$ cat src/rtl/kbd_key_decoder_pkg.sv
`default_nettype none
// ============================================================================
// Module  : jk_kbd_pkg
// Brief   : Scancode constants and parser state encoding for kbd_key_decoder
// Rev     : 1.0  initial release
// ============================================================================
package jk_kbd_pkg;

  localparam logic [7:0] SC_EXT   = 8'hE0;
  localparam logic [7:0] SC_BREAK = 8'hF0;
  localparam logic [7:0] SC_SPACE = 8'h29;
  localparam logic [7:0] SC_LEFT  = 8'h6B;
  localparam logic [7:0] SC_RIGHT = 8'h74;

  typedef enum logic [1:0] {
    IDLE      = 2'd0,
    EXT       = 2'd1,
    BREAK     = 2'd2,
    EXT_BREAK = 2'd3
  } kbd_state_t;

endpackage
`default_nettype wire

$ cat src/rtl/kbd_key_decoder_if.sv
`default_nettype none
// ============================================================================
// Module  : kbd_key_decoder_if
// Brief   : Scancode byte input and key/jump outputs of the keyboard decoder
// Rev     : 1.0  initial release
// ============================================================================
interface kbd_key_decoder_if;

  logic [7:0] rx_data;
  logic       rx_valid;
  logic       key_space;
  logic       key_left;
  logic       key_right;
  logic       jump_valid;
  logic [7:0] jump_power;

  modport slave (
    input  rx_data, rx_valid,
    output key_space, key_left, key_right, jump_valid, jump_power
  );

  modport master (
    output rx_data, rx_valid,
    input  key_space, key_left, key_right, jump_valid, jump_power
  );

endinterface
`default_nettype wire

$ cat src/rtl/kbd_key_decoder_ms_tick_gen.sv
`default_nettype none
// ============================================================================
// Module  : ms_tick_gen
// Brief   : Enabled prescaler with synchronous clear; tick on the wrap cycle
// Rev     : 1.0  initial release
// ============================================================================
module ms_tick_gen #(
  parameter int CLOCKS_PER_MS = 40_000
) (
  input  wire logic clk,
  input  wire logic rst,
  input  wire logic clr,
  input  wire logic en,
  output logic      tick
);

  localparam int c_W = (CLOCKS_PER_MS > 1) ? $clog2(CLOCKS_PER_MS) : 1;
  localparam logic [c_W-1:0] c_LAST = c_W'(CLOCKS_PER_MS - 1);

  logic [c_W-1:0] r_cnt;

  assign tick = en && !clr && (r_cnt == c_LAST);

  always_ff @(posedge clk) begin
    if (rst || clr) begin
      r_cnt <= '0;
    end else if (en) begin
      r_cnt <= (r_cnt == c_LAST) ? '0 : r_cnt + 1'b1;
    end
  end

endmodule
`default_nettype wire

$ cat src/rtl/kbd_key_decoder.sv
`default_nettype none
// ============================================================================
// Module  : kbd_key_decoder
// Brief   : PS/2 make/break tracking for Space/Left/Right plus Space hold timer
// Rev     : 1.0  initial release
// ============================================================================
module kbd_key_decoder
  import jk_kbd_pkg::*;
#(
  parameter int CLK_HZ         = 40_000_000,
  parameter int MAX_CHARGE_MS  = 255,
  parameter int PREFIX_TIMEOUT = 100_000
) (
  input  wire logic          clk,
  input  wire logic          rst,
  kbd_key_decoder_if.slave   bus
);

  localparam int c_CLOCKS_PER_MS = CLK_HZ / 1000;
  localparam int c_TO_W          = (PREFIX_TIMEOUT > 1) ? $clog2(PREFIX_TIMEOUT) : 1;
  localparam logic [c_TO_W-1:0] c_TO_LAST  = c_TO_W'(PREFIX_TIMEOUT - 1);
  localparam logic [7:0]        c_MAX_CHG  = 8'(MAX_CHARGE_MS);

  kbd_state_t r_state, w_state_nxt;

  logic [c_TO_W-1:0] r_to_cnt;
  logic              r_space_held, r_left_held, r_right_held;
  logic              w_space_make, w_space_break;
  logic              w_left_make, w_left_break;
  logic              w_right_make, w_right_break;
  logic              w_tick;
  logic [7:0]        r_charge_ms;
  logic [7:0]        r_charge_cap;
  logic              r_jump_pending;

  always_ff @(posedge clk) begin
    if (rst) begin
      r_state <= IDLE;
    end else begin
      r_state <= w_state_nxt;
    end
  end

  // E0 resyncs from any state; F0 while already in a break state is absorbed
  always_comb begin
    w_state_nxt   = r_state;
    w_space_make  = 1'b0;
    w_space_break = 1'b0;
    w_left_make   = 1'b0;
    w_left_break  = 1'b0;
    w_right_make  = 1'b0;
    w_right_break = 1'b0;
    if (bus.rx_valid) begin
      unique case (r_state)
        IDLE: begin
          if (bus.rx_data == SC_BREAK)      w_state_nxt = BREAK;
          else if (bus.rx_data == SC_EXT)   w_state_nxt = EXT;
          else if (bus.rx_data == SC_SPACE) w_space_make = !r_space_held;
        end
        EXT: begin
          w_state_nxt = IDLE;
          if (bus.rx_data == SC_BREAK)      w_state_nxt = EXT_BREAK;
          else if (bus.rx_data == SC_EXT)   w_state_nxt = EXT;
          else if (bus.rx_data == SC_LEFT)  w_left_make  = 1'b1;
          else if (bus.rx_data == SC_RIGHT) w_right_make = 1'b1;
        end
        BREAK: begin
          w_state_nxt = IDLE;
          if (bus.rx_data == SC_BREAK)      w_state_nxt = BREAK;
          else if (bus.rx_data == SC_EXT)   w_state_nxt = EXT;
          else if (bus.rx_data == SC_SPACE) w_space_break = r_space_held;
        end
        EXT_BREAK: begin
          w_state_nxt = IDLE;
          if (bus.rx_data == SC_BREAK)      w_state_nxt = EXT_BREAK;
          else if (bus.rx_data == SC_EXT)   w_state_nxt = EXT;
          else if (bus.rx_data == SC_LEFT)  w_left_break  = 1'b1;
          else if (bus.rx_data == SC_RIGHT) w_right_break = 1'b1;
        end
        default: w_state_nxt = IDLE;
      endcase
    end else if (r_state != IDLE && r_to_cnt == c_TO_LAST) begin
      w_state_nxt = IDLE;
    end
  end

  always_ff @(posedge clk) begin
    if (rst || bus.rx_valid || r_state == IDLE) begin
      r_to_cnt <= '0;
    end else if (r_to_cnt != c_TO_LAST) begin
      r_to_cnt <= r_to_cnt + 1'b1;
    end
  end

  always_ff @(posedge clk) begin
    if (rst) begin
      r_space_held <= 1'b0;
      r_left_held  <= 1'b0;
      r_right_held <= 1'b0;
    end else begin
      if (w_space_make)       r_space_held <= 1'b1;
      else if (w_space_break) r_space_held <= 1'b0;
      if (w_left_make)        r_left_held  <= 1'b1;
      else if (w_left_break)  r_left_held  <= 1'b0;
      if (w_right_make)       r_right_held <= 1'b1;
      else if (w_right_break) r_right_held <= 1'b0;
    end
  end

  ms_tick_gen #(
    .CLOCKS_PER_MS (c_CLOCKS_PER_MS)
  ) u_ms_tick_gen (
    .clk  (clk),
    .rst  (rst),
    .clr  (w_space_make),
    .en   (r_space_held),
    .tick (w_tick)
  );

  // Break takes priority over a coincident ms tick, so the capture is pre-increment
  always_ff @(posedge clk) begin
    if (rst) begin
      r_charge_ms    <= '0;
      r_charge_cap   <= '0;
      r_jump_pending <= 1'b0;
    end else begin
      r_jump_pending <= w_space_break;
      if (w_space_break) begin
        r_charge_cap <= r_charge_ms;
        r_charge_ms  <= '0;
      end else if (w_space_make) begin
        r_charge_ms <= '0;
      end else if (w_tick && r_charge_ms < c_MAX_CHG) begin
        r_charge_ms <= r_charge_ms + 1'b1;
      end
    end
  end

  always_ff @(posedge clk) begin
    if (rst) begin
      bus.key_space  <= 1'b0;
      bus.key_left   <= 1'b0;
      bus.key_right  <= 1'b0;
      bus.jump_valid <= 1'b0;
      bus.jump_power <= '0;
    end else begin
      bus.key_space  <= r_space_held;
      bus.key_left   <= r_left_held & ~r_right_held;
      bus.key_right  <= r_right_held & ~r_left_held;
      bus.jump_valid <= r_jump_pending;
      if (r_jump_pending) bus.jump_power <= r_charge_cap;
    end
  end

endmodule
`default_nettype wire

$ cat src/flat_wrapper.sv
// flat-port wrapper written by rule: the top's interface ports become plain ports
module kbd_key_decoder_flat import jk_kbd_pkg::*;
#(
  parameter int CLK_HZ         = 40_000_000,
  parameter int MAX_CHARGE_MS  = 255,
  parameter int PREFIX_TIMEOUT = 100_000
)
  (clk, rst, bus_rx_data, bus_rx_valid, bus_key_space, bus_key_left, bus_key_right, bus_jump_valid, bus_jump_power);
  kbd_key_decoder_if bus_i ();
  input  wire logic clk;
  input  wire logic rst;
  input wire logic [$bits(bus_i.rx_data)-1:0] bus_rx_data;
  input wire logic [$bits(bus_i.rx_valid)-1:0] bus_rx_valid;
  output wire logic [$bits(bus_i.key_space)-1:0] bus_key_space;
  output wire logic [$bits(bus_i.key_left)-1:0] bus_key_left;
  output wire logic [$bits(bus_i.key_right)-1:0] bus_key_right;
  output wire logic [$bits(bus_i.jump_valid)-1:0] bus_jump_valid;
  output wire logic [$bits(bus_i.jump_power)-1:0] bus_jump_power;
  assign bus_i.rx_data = bus_rx_data;
  assign bus_i.rx_valid = bus_rx_valid;
  assign bus_key_space = bus_i.key_space;
  assign bus_key_left = bus_i.key_left;
  assign bus_key_right = bus_i.key_right;
  assign bus_jump_valid = bus_i.jump_valid;
  assign bus_jump_power = bus_i.jump_power;
  kbd_key_decoder #(.CLK_HZ(CLK_HZ), .MAX_CHARGE_MS(MAX_CHARGE_MS), .PREFIX_TIMEOUT(PREFIX_TIMEOUT)) u_core (.clk(clk), .rst(rst), .bus(bus_i));
endmodule
$ cat config.mk
export PLATFORM = ihp-sg13g2
export DESIGN_NAME = kbd_key_decoder_flat
export DESIGN_NICKNAME = d
export VERILOG_FILES = /design/src/rtl/kbd_key_decoder_pkg.sv /design/src/rtl/kbd_key_decoder_if.sv /design/src/rtl/kbd_key_decoder_ms_tick_gen.sv /design/src/rtl/kbd_key_decoder.sv /design/src/flat_wrapper.sv
export SDC_FILE = /design/constraint.sdc
export NUM_CORES = 1
export LEC_CHECK = 0
export BUFFER_PORTS_ARGS = -buffer_cell sg13g2_buf_2
export CAP_MARGIN = 20
export CORE_MARGIN = 17
export CORE_UTILIZATION = 25
export CTS_BUF_LIST = sg13g2_buf_4
export DETAILED_ROUTE_END_ITERATION = 10
export PLACE_DENSITY = 0.41
export SYNTH_ARGS = -nofsm -noshare
export SYNTH_HDL_FRONTEND = slang
export SYNTH_SLANG_ARGS = --single-unit
$ cat constraint.sdc
create_clock -name clk -period 3.6 [get_ports clk]
set_input_delay 0.18 -clock clk [delete_from_list [all_inputs] [get_ports clk]]
set_output_delay 0.18 -clock clk [all_outputs]
set_load 0.02 [all_outputs]
# Yosys cells after proc, flatten, opt, wreduce, memory -nomap -nowiden
# Cells that the tools add are included.
dict set report classes {
  n_addsub 3
  magnitude_cmp 1
  n_eq_ne 12
  mux 40
  bitwise_logic 4
  reduce_logical 18
}
# operator n
set op_table {}
lappend op_table {{two-way mux 1 bit} 32}
lappend op_table {{adder 17 x 1 -> 17 bit (second input constant)} 1}
lappend op_table {{equality test 17 bit (second input constant)} 1}
lappend op_table {{!= test 17 bit (second input constant)} 1}
lappend op_table {{adder 16 x 1 -> 16 bit (second input constant)} 1}
lappend op_table {{equality test 16 bit (second input constant)} 1}
lappend op_table {{equality test 8 x 7 -> 1 bit (second input constant)} 2}
lappend op_table {{equality test 8 bit (second input constant)} 2}
lappend op_table {{two-way mux 16 bit} 1}
lappend op_table {{two-way mux 2 bit} 6}
lappend op_table {{nonzero test 2 bit} 5}
lappend op_table {{adder 8 x 1 -> 8 bit (second input constant)} 1}
lappend op_table {{equality test 8 x 6 -> 1 bit (second input constant)} 1}
lappend op_table {{less-than comparator 8 bit (second input constant)} 1}
lappend op_table {{one-hot mux 2 bit (3 select lines)} 1}
lappend op_table {{equality test 2 bit (second input constant)} 2}
lappend op_table {{logical AND 1 bit} 4}
lappend op_table {{!= test 4 x 2 -> 1 bit (second input constant)} 1}
lappend op_table {{logical OR 1 bit} 3}
lappend op_table {{OR reduction 3 bit} 1}
lappend op_table {{AND 1 bit} 2}
lappend op_table {{equality test 2 x 1 -> 1 bit (second input constant)} 1}
lappend op_table {{zero test 1 bit} 2}
lappend op_table {{zero test 2 bit} 1}
lappend op_table {{other kinds (3)} 4}
dict set report word_totals {
  regBits 67
  input_bits 11
  output_inout_bits 12
  elab_cells 92
}

# Depth between registers and ports, before layout
# Gate-level depths: netlist (run 1).
dict set report logic_depth {
  ltp_word 10
  mapped_depth 6
  ltp_nobuf 5
}

# By module
# From an unflattened synthesis (run 1), not the netlist that was laid out.
dict set report hier_totals {
  hier_cells 369
  hier_area_um2 6306.8
}
# mod instances cells_each area_each_um2 seq_area_each_um2
set by_module_without_submodules {}
lappend by_module_without_submodules {kbd_key_decoder 1 267 4688.4 2498.4}
lappend by_module_without_submodules {ms_tick_gen 1 102 1618.4 783.8}

# Least setup slack after synthesis (run 1)
# OpenSTA, ideal clock, no wires.
dict set report synth_path {
  path_kind {register to register}
  from {register u_core.u_ms_tick_gen.r_cnt[0]}
  to {register u_core.r_charge_ms[7]}
  setup_time_ps 122
  t_arrival_ps 1102
  required_ps 3478
  path_slack_ps 2376
  stages_incl_launch_ff 6
  path_buffers 0
  period_less_slack_ps 1224
  cell_sequence {dfrbpq_1 > nand4_1 > nor4_2 > nand4_1 > o21ai_1 > nor2b_2}
}
dict set report synth_between {
  elab_chain_len 3
}
# item line_no
set synth_lines {}
lappend synth_lines {{start, declared} kbd_key_decoder_ms_tick_gen.sv:20} ;# logic [c_W-1:0] r_cnt;
lappend synth_lines {{start signal, assigned} kbd_key_decoder_ms_tick_gen.sv:28} ;# r_cnt <= (r_cnt == c_LAST) ? '0 : r_cnt + 1'b1;
lappend synth_lines {{equality test 16 bit} kbd_key_decoder_ms_tick_gen.sv:22} ;# assign tick = en && !clr && (r_cnt == c_LAST);
lappend synth_lines {{logical AND 1 bit} kbd_key_decoder_ms_tick_gen.sv:22}
lappend synth_lines {{logical AND 1 bit} kbd_key_decoder.sv:133} ;# end else if (w_tick && r_charge_ms < c_MAX_CHG) begin
lappend synth_lines {{end signal, assigned} kbd_key_decoder.sv:134} ;# r_charge_ms <= r_charge_ms + 1'b1;
lappend synth_lines {{end, declared} kbd_key_decoder.sv:32} ;# logic [7:0] r_charge_ms;
# No other way between the ends.
# A chain may end at the register's enable or synchronous reset.

# Worst setup path in the final report (run 1)
# Ends and elaborated chain as after synthesis.

==> results of run 1 <==
[kinds of logic after synthesis]
group | count (synthesis) | synth area share
xor+xnor | 35 | 0.0877
flops | 67 | 0.567
buf+inv | 18 | 0.0213
compound gates | 33 | 0.0542
simple gates | 172 | 0.266
mux | 1 | 0.00313
other cells | 1 | 0.00125
[final cells by class]
class / instances / area [um^2] / share of cell area
multi-input combinational: 241 / 2380 / 0.351
clock buffer: 17 / 247 / 0.0363
tie: 67 / 486 / 0.0716
inverter: 7 / 38.1 / 0.00561
clock inverter: 13 / 70.8 / 0.0104
sequential: 67 / 3280 / 0.483
timing repair buffer: 34 / 287 / 0.0422
[sequential cells by signal, indices dropped and copies added (netlist names)]
| register | flops |
|---|---|
| u_core.r_state | 2 |
| u_core.r_charge_cap | 8 |
| u_core.r_left_held | 1 |
| u_core.r_to_cnt | 17 |
| u_core.r_jump_pending | 1 |
| u_core.r_right_held | 1 |
| u_core.r_charge_ms | 8 |
| u_core.r_space_held | 1 |
| u_core.bus.key_space | 1 |
| u_core.bus.key_left | 1 |
| u_core.bus.jump_valid | 1 |
| u_core.bus.key_right | 1 |
| u_core.u_ms_tick_gen.r_cnt | 16 |
| u_core.bus.jump_power | 8 |
[cells in the final DEF (no fill, tap or decap), drive strengths merged, types with 14 or more instances in the layout]
cell and instances:
dfrbpq 67, tiehi 67, buf 51, nor2 44, nand2 41, a21oi 25
xor2 22, inv 20, nand2b 16, nand4 16, nand3 14
[layer usage]
layer   wire, um  vias to the layer above
Metal1         -                     1316
Metal2      4740                      998
Metal3      3920                       16
Metal4        47                        0
Metal5         0                        -
[final timing paths]
path	cells past startpoint	startpoint	end
min reg2reg	1	u_core.r_left_held$_SDFFE_PP0P_	u_core.bus.key_right$_SDFF_PP0_
max	5	u_core.u_ms_tick_gen.r_cnt[0]$_SDFFE_PP0P_	u_core.r_charge_ms[7]$_SDFFE_PP0P_
min	3	bus_rx_data[4]	u_core.r_state[1]$_SDFFE_PP0P_
max reg2reg	5	u_core.u_ms_tick_gen.r_cnt[0]$_SDFFE_PP0P_	u_core.r_charge_ms[7]$_SDFFE_PP0P_
[stage by stage]
step / setup WS, ps / total power, uW / cell area (um^2)
floorplan: 2380 / 1030 / 6270
global placement: 2090 / 1040 / 6470
detailed placement: 2100 / 1040 / 6470
CTS: 2140 / 1420 / 6790
global route: 1970 / 1450 / 6790
finish: 2150 / 1400 / 6790
[worst max-delay path, stage by stage, from the launching register on]
cell      delay [ps]
dfrbpq_1         240
nand4_1          230
nor4_2           360
nand4_1          250
o21ai_1          140
nor2b_2          120
[where the power goes]
group          internal, uW  switching (uW)
logic                  6.32            17.4
registers              1000          0.0708
clock network           183             188
total                  1190             205
==> flow_summary.toml, run 1 <==
[layout]
fin_nets = 446
drive_above_1_share = 0.0964
fillers = 1516
fin_util = 0.304
diodes = 0
area_growth_pct = 17.2
fin_cells = 446

[worst_setup_path]
worst-setup-path-type = "register to register"
arrival_ps = 1620
r2r_setup_slack_ps = 2150
endpoint_kind = "register"
cp_max_fo = 8
worst_setup_path_start_kind = "register"
crit_required_ps = 3760

[routing]
drc_errors = 0
ant_nets = 0
drt_iter0_drc = 50
vias_per_cell = 5.22
routed-via-count = 2330
wl_per_cell_um = 19.5
drtPass1Iterations = 4
routed_wl_um = 8710

[timing]
fmax_ghz = 0.687
fin_crit_ps = 1450
fin_skew_ps = 11.8
setup-violations-final = 0
grt_setup_unrepaired = "false"
whs_ps = 96.5
setup-tns-final_ps = 0
drv_slew = 0
max_slew_margin = 0.832
fanout_violations = 1
timing.final.crit_share = 0.404
hold_viol_final = 0
worst_pin_slew_ps = 422

[global_routing]
top_usage_layer = "Metal2"
grtUsageTotal = 0.0367
metal4_usage = 0
use_metal3 = 0.0608
overflow = 0
metal2_usage = 0.0891
grt_pass1_vias = 2506
grt_max_degree = 17
grt_pass1_wl_um = 14600
antenna_found_initial = 0

[status]
status = "finished, violations left"
failed_checks = "max-fanout violations"

[floorplanning]
rows = 39
io_pins = 23
n_tap_cell = 0
initial_utilization = 0.259
coreArea_um2 = 22400
die_x_um = 186
die_h_um = 186
dieArea_um2 = 34700

[clock_network]
tritoncts = "done"
clockBufferDepth = 2
cts_setup_buffers = 0
cts_root_buf = "buf_4"
ctsHoldBuffers = 0
cts_buffers = 17
cts_max_level = 4
cts_repair_resize_count = 0
clk_latency_ps = 290
clk_pin_slew_ps = 50
clock_sinks = 67

[pwr]
ir_worst_vdd_mv = 2.22
leakage_uw = 0.983
power_density_nw_per_um2 = 206

[yosys]
synth.yosys.seq_area_share = 0.567
yosysTopAreaCell = "dfrbpq_1"
synth_common_cells = "dfrbpq_1 (67), nor2_1 (44), nand2_1 (41)"
synth.most_common_cell = "dfrbpq_1"
synthFlopType = "dfrbpq_1"
synth_top_area_share = 0.567
syn_inst = 327
synth-seq-cells = 67
synth.distinct_cells = 28
syn_area_per_cell_um2 = 17.7
synth_area_leaders = "dfrbpq_1 (57%), nor2_1 (5.5%), xor2_1 (5.5%)"
syn_area_um2 = 5790
ys_warn_count = 1

[place]
dp.final_hpwl_um = 6430
gp_congestion = 0.436
io_buffers = 22
placed_cells = 416

[worst_hold_path]
hold_class = "input port to register"

[job]
maxCapViolCount = 0
(Power assumes the default switching activity.)
==> run 2, diff against run 1 <==
==> constraint.sdc (replaced) <==
create_clock -name clk -period 1.45 [get_ports clk]
set_input_delay 0.0725 -clock clk [delete_from_list [all_inputs] [get_ports clk]]
set_output_delay 0.0725 -clock clk [all_outputs]
set_load 0.02 [all_outputs]
==> run 2 against run 1 <==
Combinational power increased to 2.6 times the previous value. The run still ends with max-fanout violations unresolved. Critical path depth is 1 higher. Cell area grew 1.1%. First-iteration DRC count increased by 120%. Clock power increased by 150%.
==> flow_summary.toml, run 2 (synthesis gave the netlist of run 1 again) <==
[status]
status = "finished, violations left"
failed_checks = "max-fanout violations"

[floorplanning]
dieArea_um2 = 34700
initial_utilization = 0.259
die_h_um = 186
rows = 39
io_pins = 23
die_x_um = 186
coreArea_um2 = 22400
n_tap_cell = 0

[place]
gp_congestion = 0.436
pre_cts_slack_ps = 126
placed_cells = 423
io_buffers = 22
dp.final_hpwl_um = 6390

[layout]
fin_util = 0.307
top_register = "u_core.r_to_cnt"
area_growth_pct = 18.5
fin_nets = 454
largest_reg_flops = 17
diodes = 0
mostFrequentLayoutCells = "dfrbpq_1 (67), tiehi (67), nor2_1 (44)"
drive_above_1_share = 0.0991
fin_cells = 454
reg.largest.list = "u_core.r_to_cnt: 17 flops, u_core.u_ms_tick_gen.r_cnt: 16 flops"

[clock_network]
cts_root_buf = "buf_4"
cts_buffers = 17
tritoncts = "done"
clock_sinks = 67
cts_max_level = 4
clk_pin_slew_ps = 40
clockBufferDepth = 2
clk_latency_ps = 280

[global_routing]
antenna_found_initial = 0
metal2_usage = 0.0918
grt_max_degree = 17
metal4_usage = 0
grtUsageTotal = 0.0375
overflow = 0
grt_pass1_vias = 2518
grt_pass1_wl_um = 14900
use_metal3 = 0.0613
top_usage_layer = "Metal2"

[pwr]
ir_worst_vdd_mv = 3.26
p_int_uw = 2960
p_sw_uw = 505
leakage_uw = 0.975
p_comb_frac = 0.018
p_seq_frac = 0.719
pwr-share-clk = 0.264
power_density_nw_per_um2 = 505
switching_share = 0.145

[timing]
hold_viol_final = 0
fanout_violations = 1
final.setup.worst_slack_ps = 161
drv_slew = 0
worst_pin_slew_ps = 347
max_slew_margin = 0.862
timing.final.crit_share = 0.889
fin_skew_ps = 5.44
setup-tns-final_ps = 0
setup-violations-final = 0
fmax_ghz = 0.776
fin_crit_ps = 1290
whs_ps = 44.2
grt_setup_unrepaired = "false"

[routing]
routed-via-count = 2296
drc_errors = 0
ant_nets = 0
vias_per_cell = 5.06
metal4WireLength_um = 45
wl_metal2_um = 4760
routed_wl_um = 8600
drtPass1Iterations = 4
metal3_length_um = 3800
wl_per_cell_um = 18.9
drt_iter0_drc = 109

[worst_setup_path]
critPathMostFrequentCell = "nand4_1"
crit_chain = "nand4_1 -> nor4_2 -> buf_1 -> nand4_1 -> xor2_1 -> nor2_1"
cpMaxStageDelayCell = "dfrbpq_1"
arrival_ps = 1450
cpPeakStageDelay_ps = 240
cp_max_fo = 7
endpoint_kind = "register"
timing.rr.start = "u_core.u_ms_tick_gen.r_cnt[0]$_SDFFE_PP0P_"
crit_required_ps = 1610
worst-setup-path-type = "register to register"
worst_setup_path_start_kind = "register"
crit_buf_inv = 1
setup.worst_path.start = "u_core.u_ms_tick_gen.r_cnt[0]$_SDFFE_PP0P_"
cpLargestDelayFamily = "simple AND/OR/NAND/NOR gates"

[job]
maxCapViolCount = 0

[worst_hold_path]
hold_class = "input port to register"
holdCritStartpoint = "bus_rx_valid"
run 2: cell count changes in the layout (fill, tap and decap cells not counted):
cell and delta:
buf_4 +1, buf_1 +6, dlygate4sd3_1 +1, and4_1 -1, and4_2 +1
run 2: what timing repair did:
item,in CTS,in global routing
endpoints found under the setup margin,0,1
hold buffers,1,0
hold endpoints to repair,1,0
setup buffers,0,0
resized for setup,0,1
run 2: worst paths after layout:
path                                                           end  cells after the start  slack, ps
worst min register to register     u_core.bus.key_right$_SDFF_PP0_                      1        260
worst max register to register  u_core.r_charge_ms[4]$_SDFFE_PP0P_                      6        160
worst max-delay path            u_core.r_charge_ms[4]$_SDFFE_PP0P_                      6        160
worst min-delay path                u_core.r_state[0]$_SDFFE_PP0P_                      3         40
run 2: worst reg2reg max path, stage delays in order, from the launching register on:
cell and delay (ps):
dfrbpq_1 240, nand4_1 210, nor4_2 200, buf_1 180, nand4_1 160, xor2_1 130, nor2_1 50
run 2: metrics by stage:
step	area, um^2	total power, uW
floorplan	6270	2560
global placement	6530	2580
detailed placement	6530	2580
CTS	6870	3520
global route	6870	3610
finish	6870	3470
run 2: power groups by stage:
stage               registers, uW  clock network (uW)  logic, uW
global route                 2490                1050       71.4
finish                       2490                 915       61.1
detailed placement           2520                   0       58.2
CTS                          2490                 967       60.0
floorplan                    2520                   0       37.4
global placement             2520                   0       58.5
run 2: layout make-up:
class                      instances  area, um^2
clock inverter                    13        70.8
inverter                           7        38.1
tie                               67         486
clock buffer                      17         247
timing repair buffer              42         361
sequential                        67        3280
multi-input combinational        241        2380
fill                            1539       15500
run 2: metal layers:
metal	vias up	part of all wire
Metal4	0	0.0052
Metal2	943	0.55
Metal1	1344	-
Metal3	9	0.44
Metal5	-	0
==> run 3, diff against run 2 <==
--- a/config.mk
+++ b/config.mk
@@ -5,11 +5,13 @@
 export SDC_FILE = /design/constraint.sdc
 export NUM_CORES = 1
 export LEC_CHECK = 0
+export ABC_AREA = 1
 export BUFFER_PORTS_ARGS = -buffer_cell sg13g2_buf_2
 export CAP_MARGIN = 20
 export CORE_MARGIN = 17
 export CORE_UTILIZATION = 25
 export CTS_BUF_LIST = sg13g2_buf_4
+export CTS_CLUSTER_DIAMETER = 80
 export DETAILED_ROUTE_END_ITERATION = 10
 export PLACE_DENSITY = 0.41
 export SYNTH_ARGS = -nofsm -noshare
==> run 3 against run 2 <==
The run still ends with max-fanout violations unresolved. Sequential share of layout area fell by 0.56 points. Sequential power barely moved. Clock skew rose by 2.8 ps.
==> flow_summary.toml, run 3 <==
[worst_setup_path]
cp_max_fo = 4
crit-reg2reg-capture = "u_core.r_to_cnt[16]$_SDFFE_PP0P_"
r2r_cells = 10
critPathMostFrequentCell = "nor3_2"
timing.rr.start = "u_core.r_to_cnt[0]$_SDFFE_PP0P_"
cpLargestDelayFamily = "simple AND/OR/NAND/NOR gates"
setup.worst_path.start = "u_core.r_to_cnt[0]$_SDFFE_PP0P_"
crit_required_ps = 1630
cpPeakStageDelay_ps = 200
crit_buf_inv = 1
cpMaxStageDelayCell = "dfrbpq_1"
endpoint_kind = "register"
r2r_setup_slack_ps = 110
arrival_ps = 1520
crit_chain = "nand2_2 -> nor3_2 -> nand4_1 -> nor3_2 -> nand3_1 -> buf_4 -> nor3_2 -> nand2_2 -> nand2b_2 -> nor2b_2"
worst-setup-path-type = "register to register"
worst_setup_path_start_kind = "register"

[layout]
reg.largest.list = "u_core.r_to_cnt: 17 flops, u_core.u_ms_tick_gen.r_cnt: 16 flops"
diodes = 0
mostFrequentLayoutCells = "inv_1 (67), tiehi (67), dfrbpq_1 (66)"
largest_reg_flops = 17
finalInstanceArea_um2 = 6950
area_growth_pct = 21.7
fillers = 1538
fin_nets = 502
drive_above_1_share = 0.124
top_register = "u_core.r_to_cnt"
fin_cells = 502

[floorplanning]
die_h_um = 185
initial_utilization = 0.257
coreArea_um2 = 22200
dieArea_um2 = 34300
io_pins = 23
n_tap_cell = 0
die_x_um = 185
rows = 39

[pwr]
ir_worst_vdd_mv = 4.61
leakage_uw = 0.960
power_density_nw_per_um2 = 499
power_uw = 3470

[worst_hold_path]
min_to = "u_core.r_right_held$_SDFFE_PP0P_"
hold_depth = 4
holdCritStartpoint = "bus_rx_data[3]"
hold_class = "input port to register"

[clock_network]
cts_root_buf = "buf_4"
clockBufferDepth = 2
cts_buffers = 17
clock_sinks = 67
clk_pin_slew_ps = 50
clk_latency_ps = 290
cts_max_level = 4
tritoncts = "done"

[yosys]
synth-seq-cells = 67
synth.yosys.seq_area_share = 0.574
synth_common_cells = "dfrbpq_1 (67), inv_1 (54), nor2_1 (51)"
synth_top_area_share = 0.574
synth_area_leaders = "dfrbpq_1 (57%), nor2_1 (6.5%), nor3_1 (6.2%)"
yosysTopAreaCell = "dfrbpq_1"
syn_inst = 363
synth.distinct_cells = 27
ys_warn_count = 1
syn_area_um2 = 5720
syn_area_per_cell_um2 = 15.7
synthFlopType = "dfrbpq_1"
synth.most_common_cell = "dfrbpq_1"

[global_routing]
grt_pass1_wl_um = 15300
antenna_found_initial = 0
grt_max_degree = 17
overflow = 0
grt_pass1_vias = 2675
grtUsageTotal = 0.0394

[timing]
setup-violations-final = 0
whs_ps = 51.2
drv_slew = 0
max_slew_margin = 0.892
hold_viol_final = 0
setup-tns-final_ps = 0
fin_crit_ps = 1340
fmax_ghz = 0.746
timing.final.crit_share = 0.924
fanout_violations = 1
fin_skew_ps = 8.24
worst_pin_slew_ps = 270

[routing]
drtPass1Iterations = 4
drc_errors = 0
drt_iter0_drc = 65
ant_nets = 0
vias_per_cell = 5.06
routed_wl_um = 9180
routed-via-count = 2540
wl_per_cell_um = 18.3

[place]
placed_area_um2 = 6520
placed_cells = 468
gp_congestion = 0.437
dp.final_hpwl_um = 7140
io_buffers = 22

[status]
failed_checks = "max-fanout violations"
status = "finished, violations left"

[job]
maxCapViolCount = 0
run 3: final cells by class:
cell class                 count  area [um^2]  area share
clock buffer                  17          247      0.0355
multi-input combinational    234         2130       0.307
inverter                      54          294      0.0423
timing repair buffer          50          439      0.0632
clock inverter                13         70.8      0.0102
tie                           67          486      0.0699
sequential                    67         3280       0.472
run 3: stage by stage:
step / setup WS [ps] / util
after floorplan: 95.6 / -
after CTS: 5.74 / 0.310
final: 110 / 0.313
after global routing: -10.4 / 0.313
after global placement: 56.9 / 0.293
after detailed placement: 27.9 / 0.293
run 3: worst max path at each step:
stage                                          to  cells after the start
3_5_place_dp   u_core.r_charge_ms[5]$_SDFFE_PP0P_                     11
4_1_cts        u_core.r_charge_ms[5]$_SDFFE_PP0P_                     11
2_1_floorplan    u_core.r_to_cnt[16]$_SDFFE_PP0P_                      9
6_report         u_core.r_to_cnt[16]$_SDFFE_PP0P_                     10
3_3_place_gp   u_core.r_charge_ms[3]$_SDFFE_PP0P_                     11
5_1_grt          u_core.r_to_cnt[14]$_SDFFE_PP0P_                     10
run 3: logic make-up after synthesis:
logic type             share of synthesized area
AND/OR/NAND/NOR                            0.266
flip-flops                                 0.574
buffers and inverters                     0.0603
AO/OA/AOI/OAI                             0.0854
XOR/XNOR                                  0.0127
other                                    0.00127
run 3: worst register-to-register path, stage delays in order, from the launching register on:
cell and delay [ps]:
dfrbpq_1 200, nand2_2 80, nor3_2 90, nand4_1 170, nor3_2 150, nand3_1 110, buf_4 100, nor3_2 140
nand2_2 80, nand2b_2 30, nor2b_2 90
run 3: where the power goes:
part	total [uW]	switching, uW	internal, uW
combinational	67.6	48.4	19.1
clock	911	457	453
sequential	2490	0.142	2490
total	3470	506	2970
run 3: routing by layer:
metal	global-route usage	part of all wire	wire, um
Metal2	0.0879	0.51	4720
Metal3	0.0711	0.48	4410
Metal4	0	0.0059	54
Metal5	0	0	0
run 3: what timing repair did:
| action | CTS | global route |
|---|---|---|
| resized for setup | 0 | 12 |
| endpoints found under the hold margin | 4 | 0 |
| setup buffers | 0 | 1 |
| endpoints found under the setup margin | 0 | 14 |
| hold buffers | 3 | 0 |
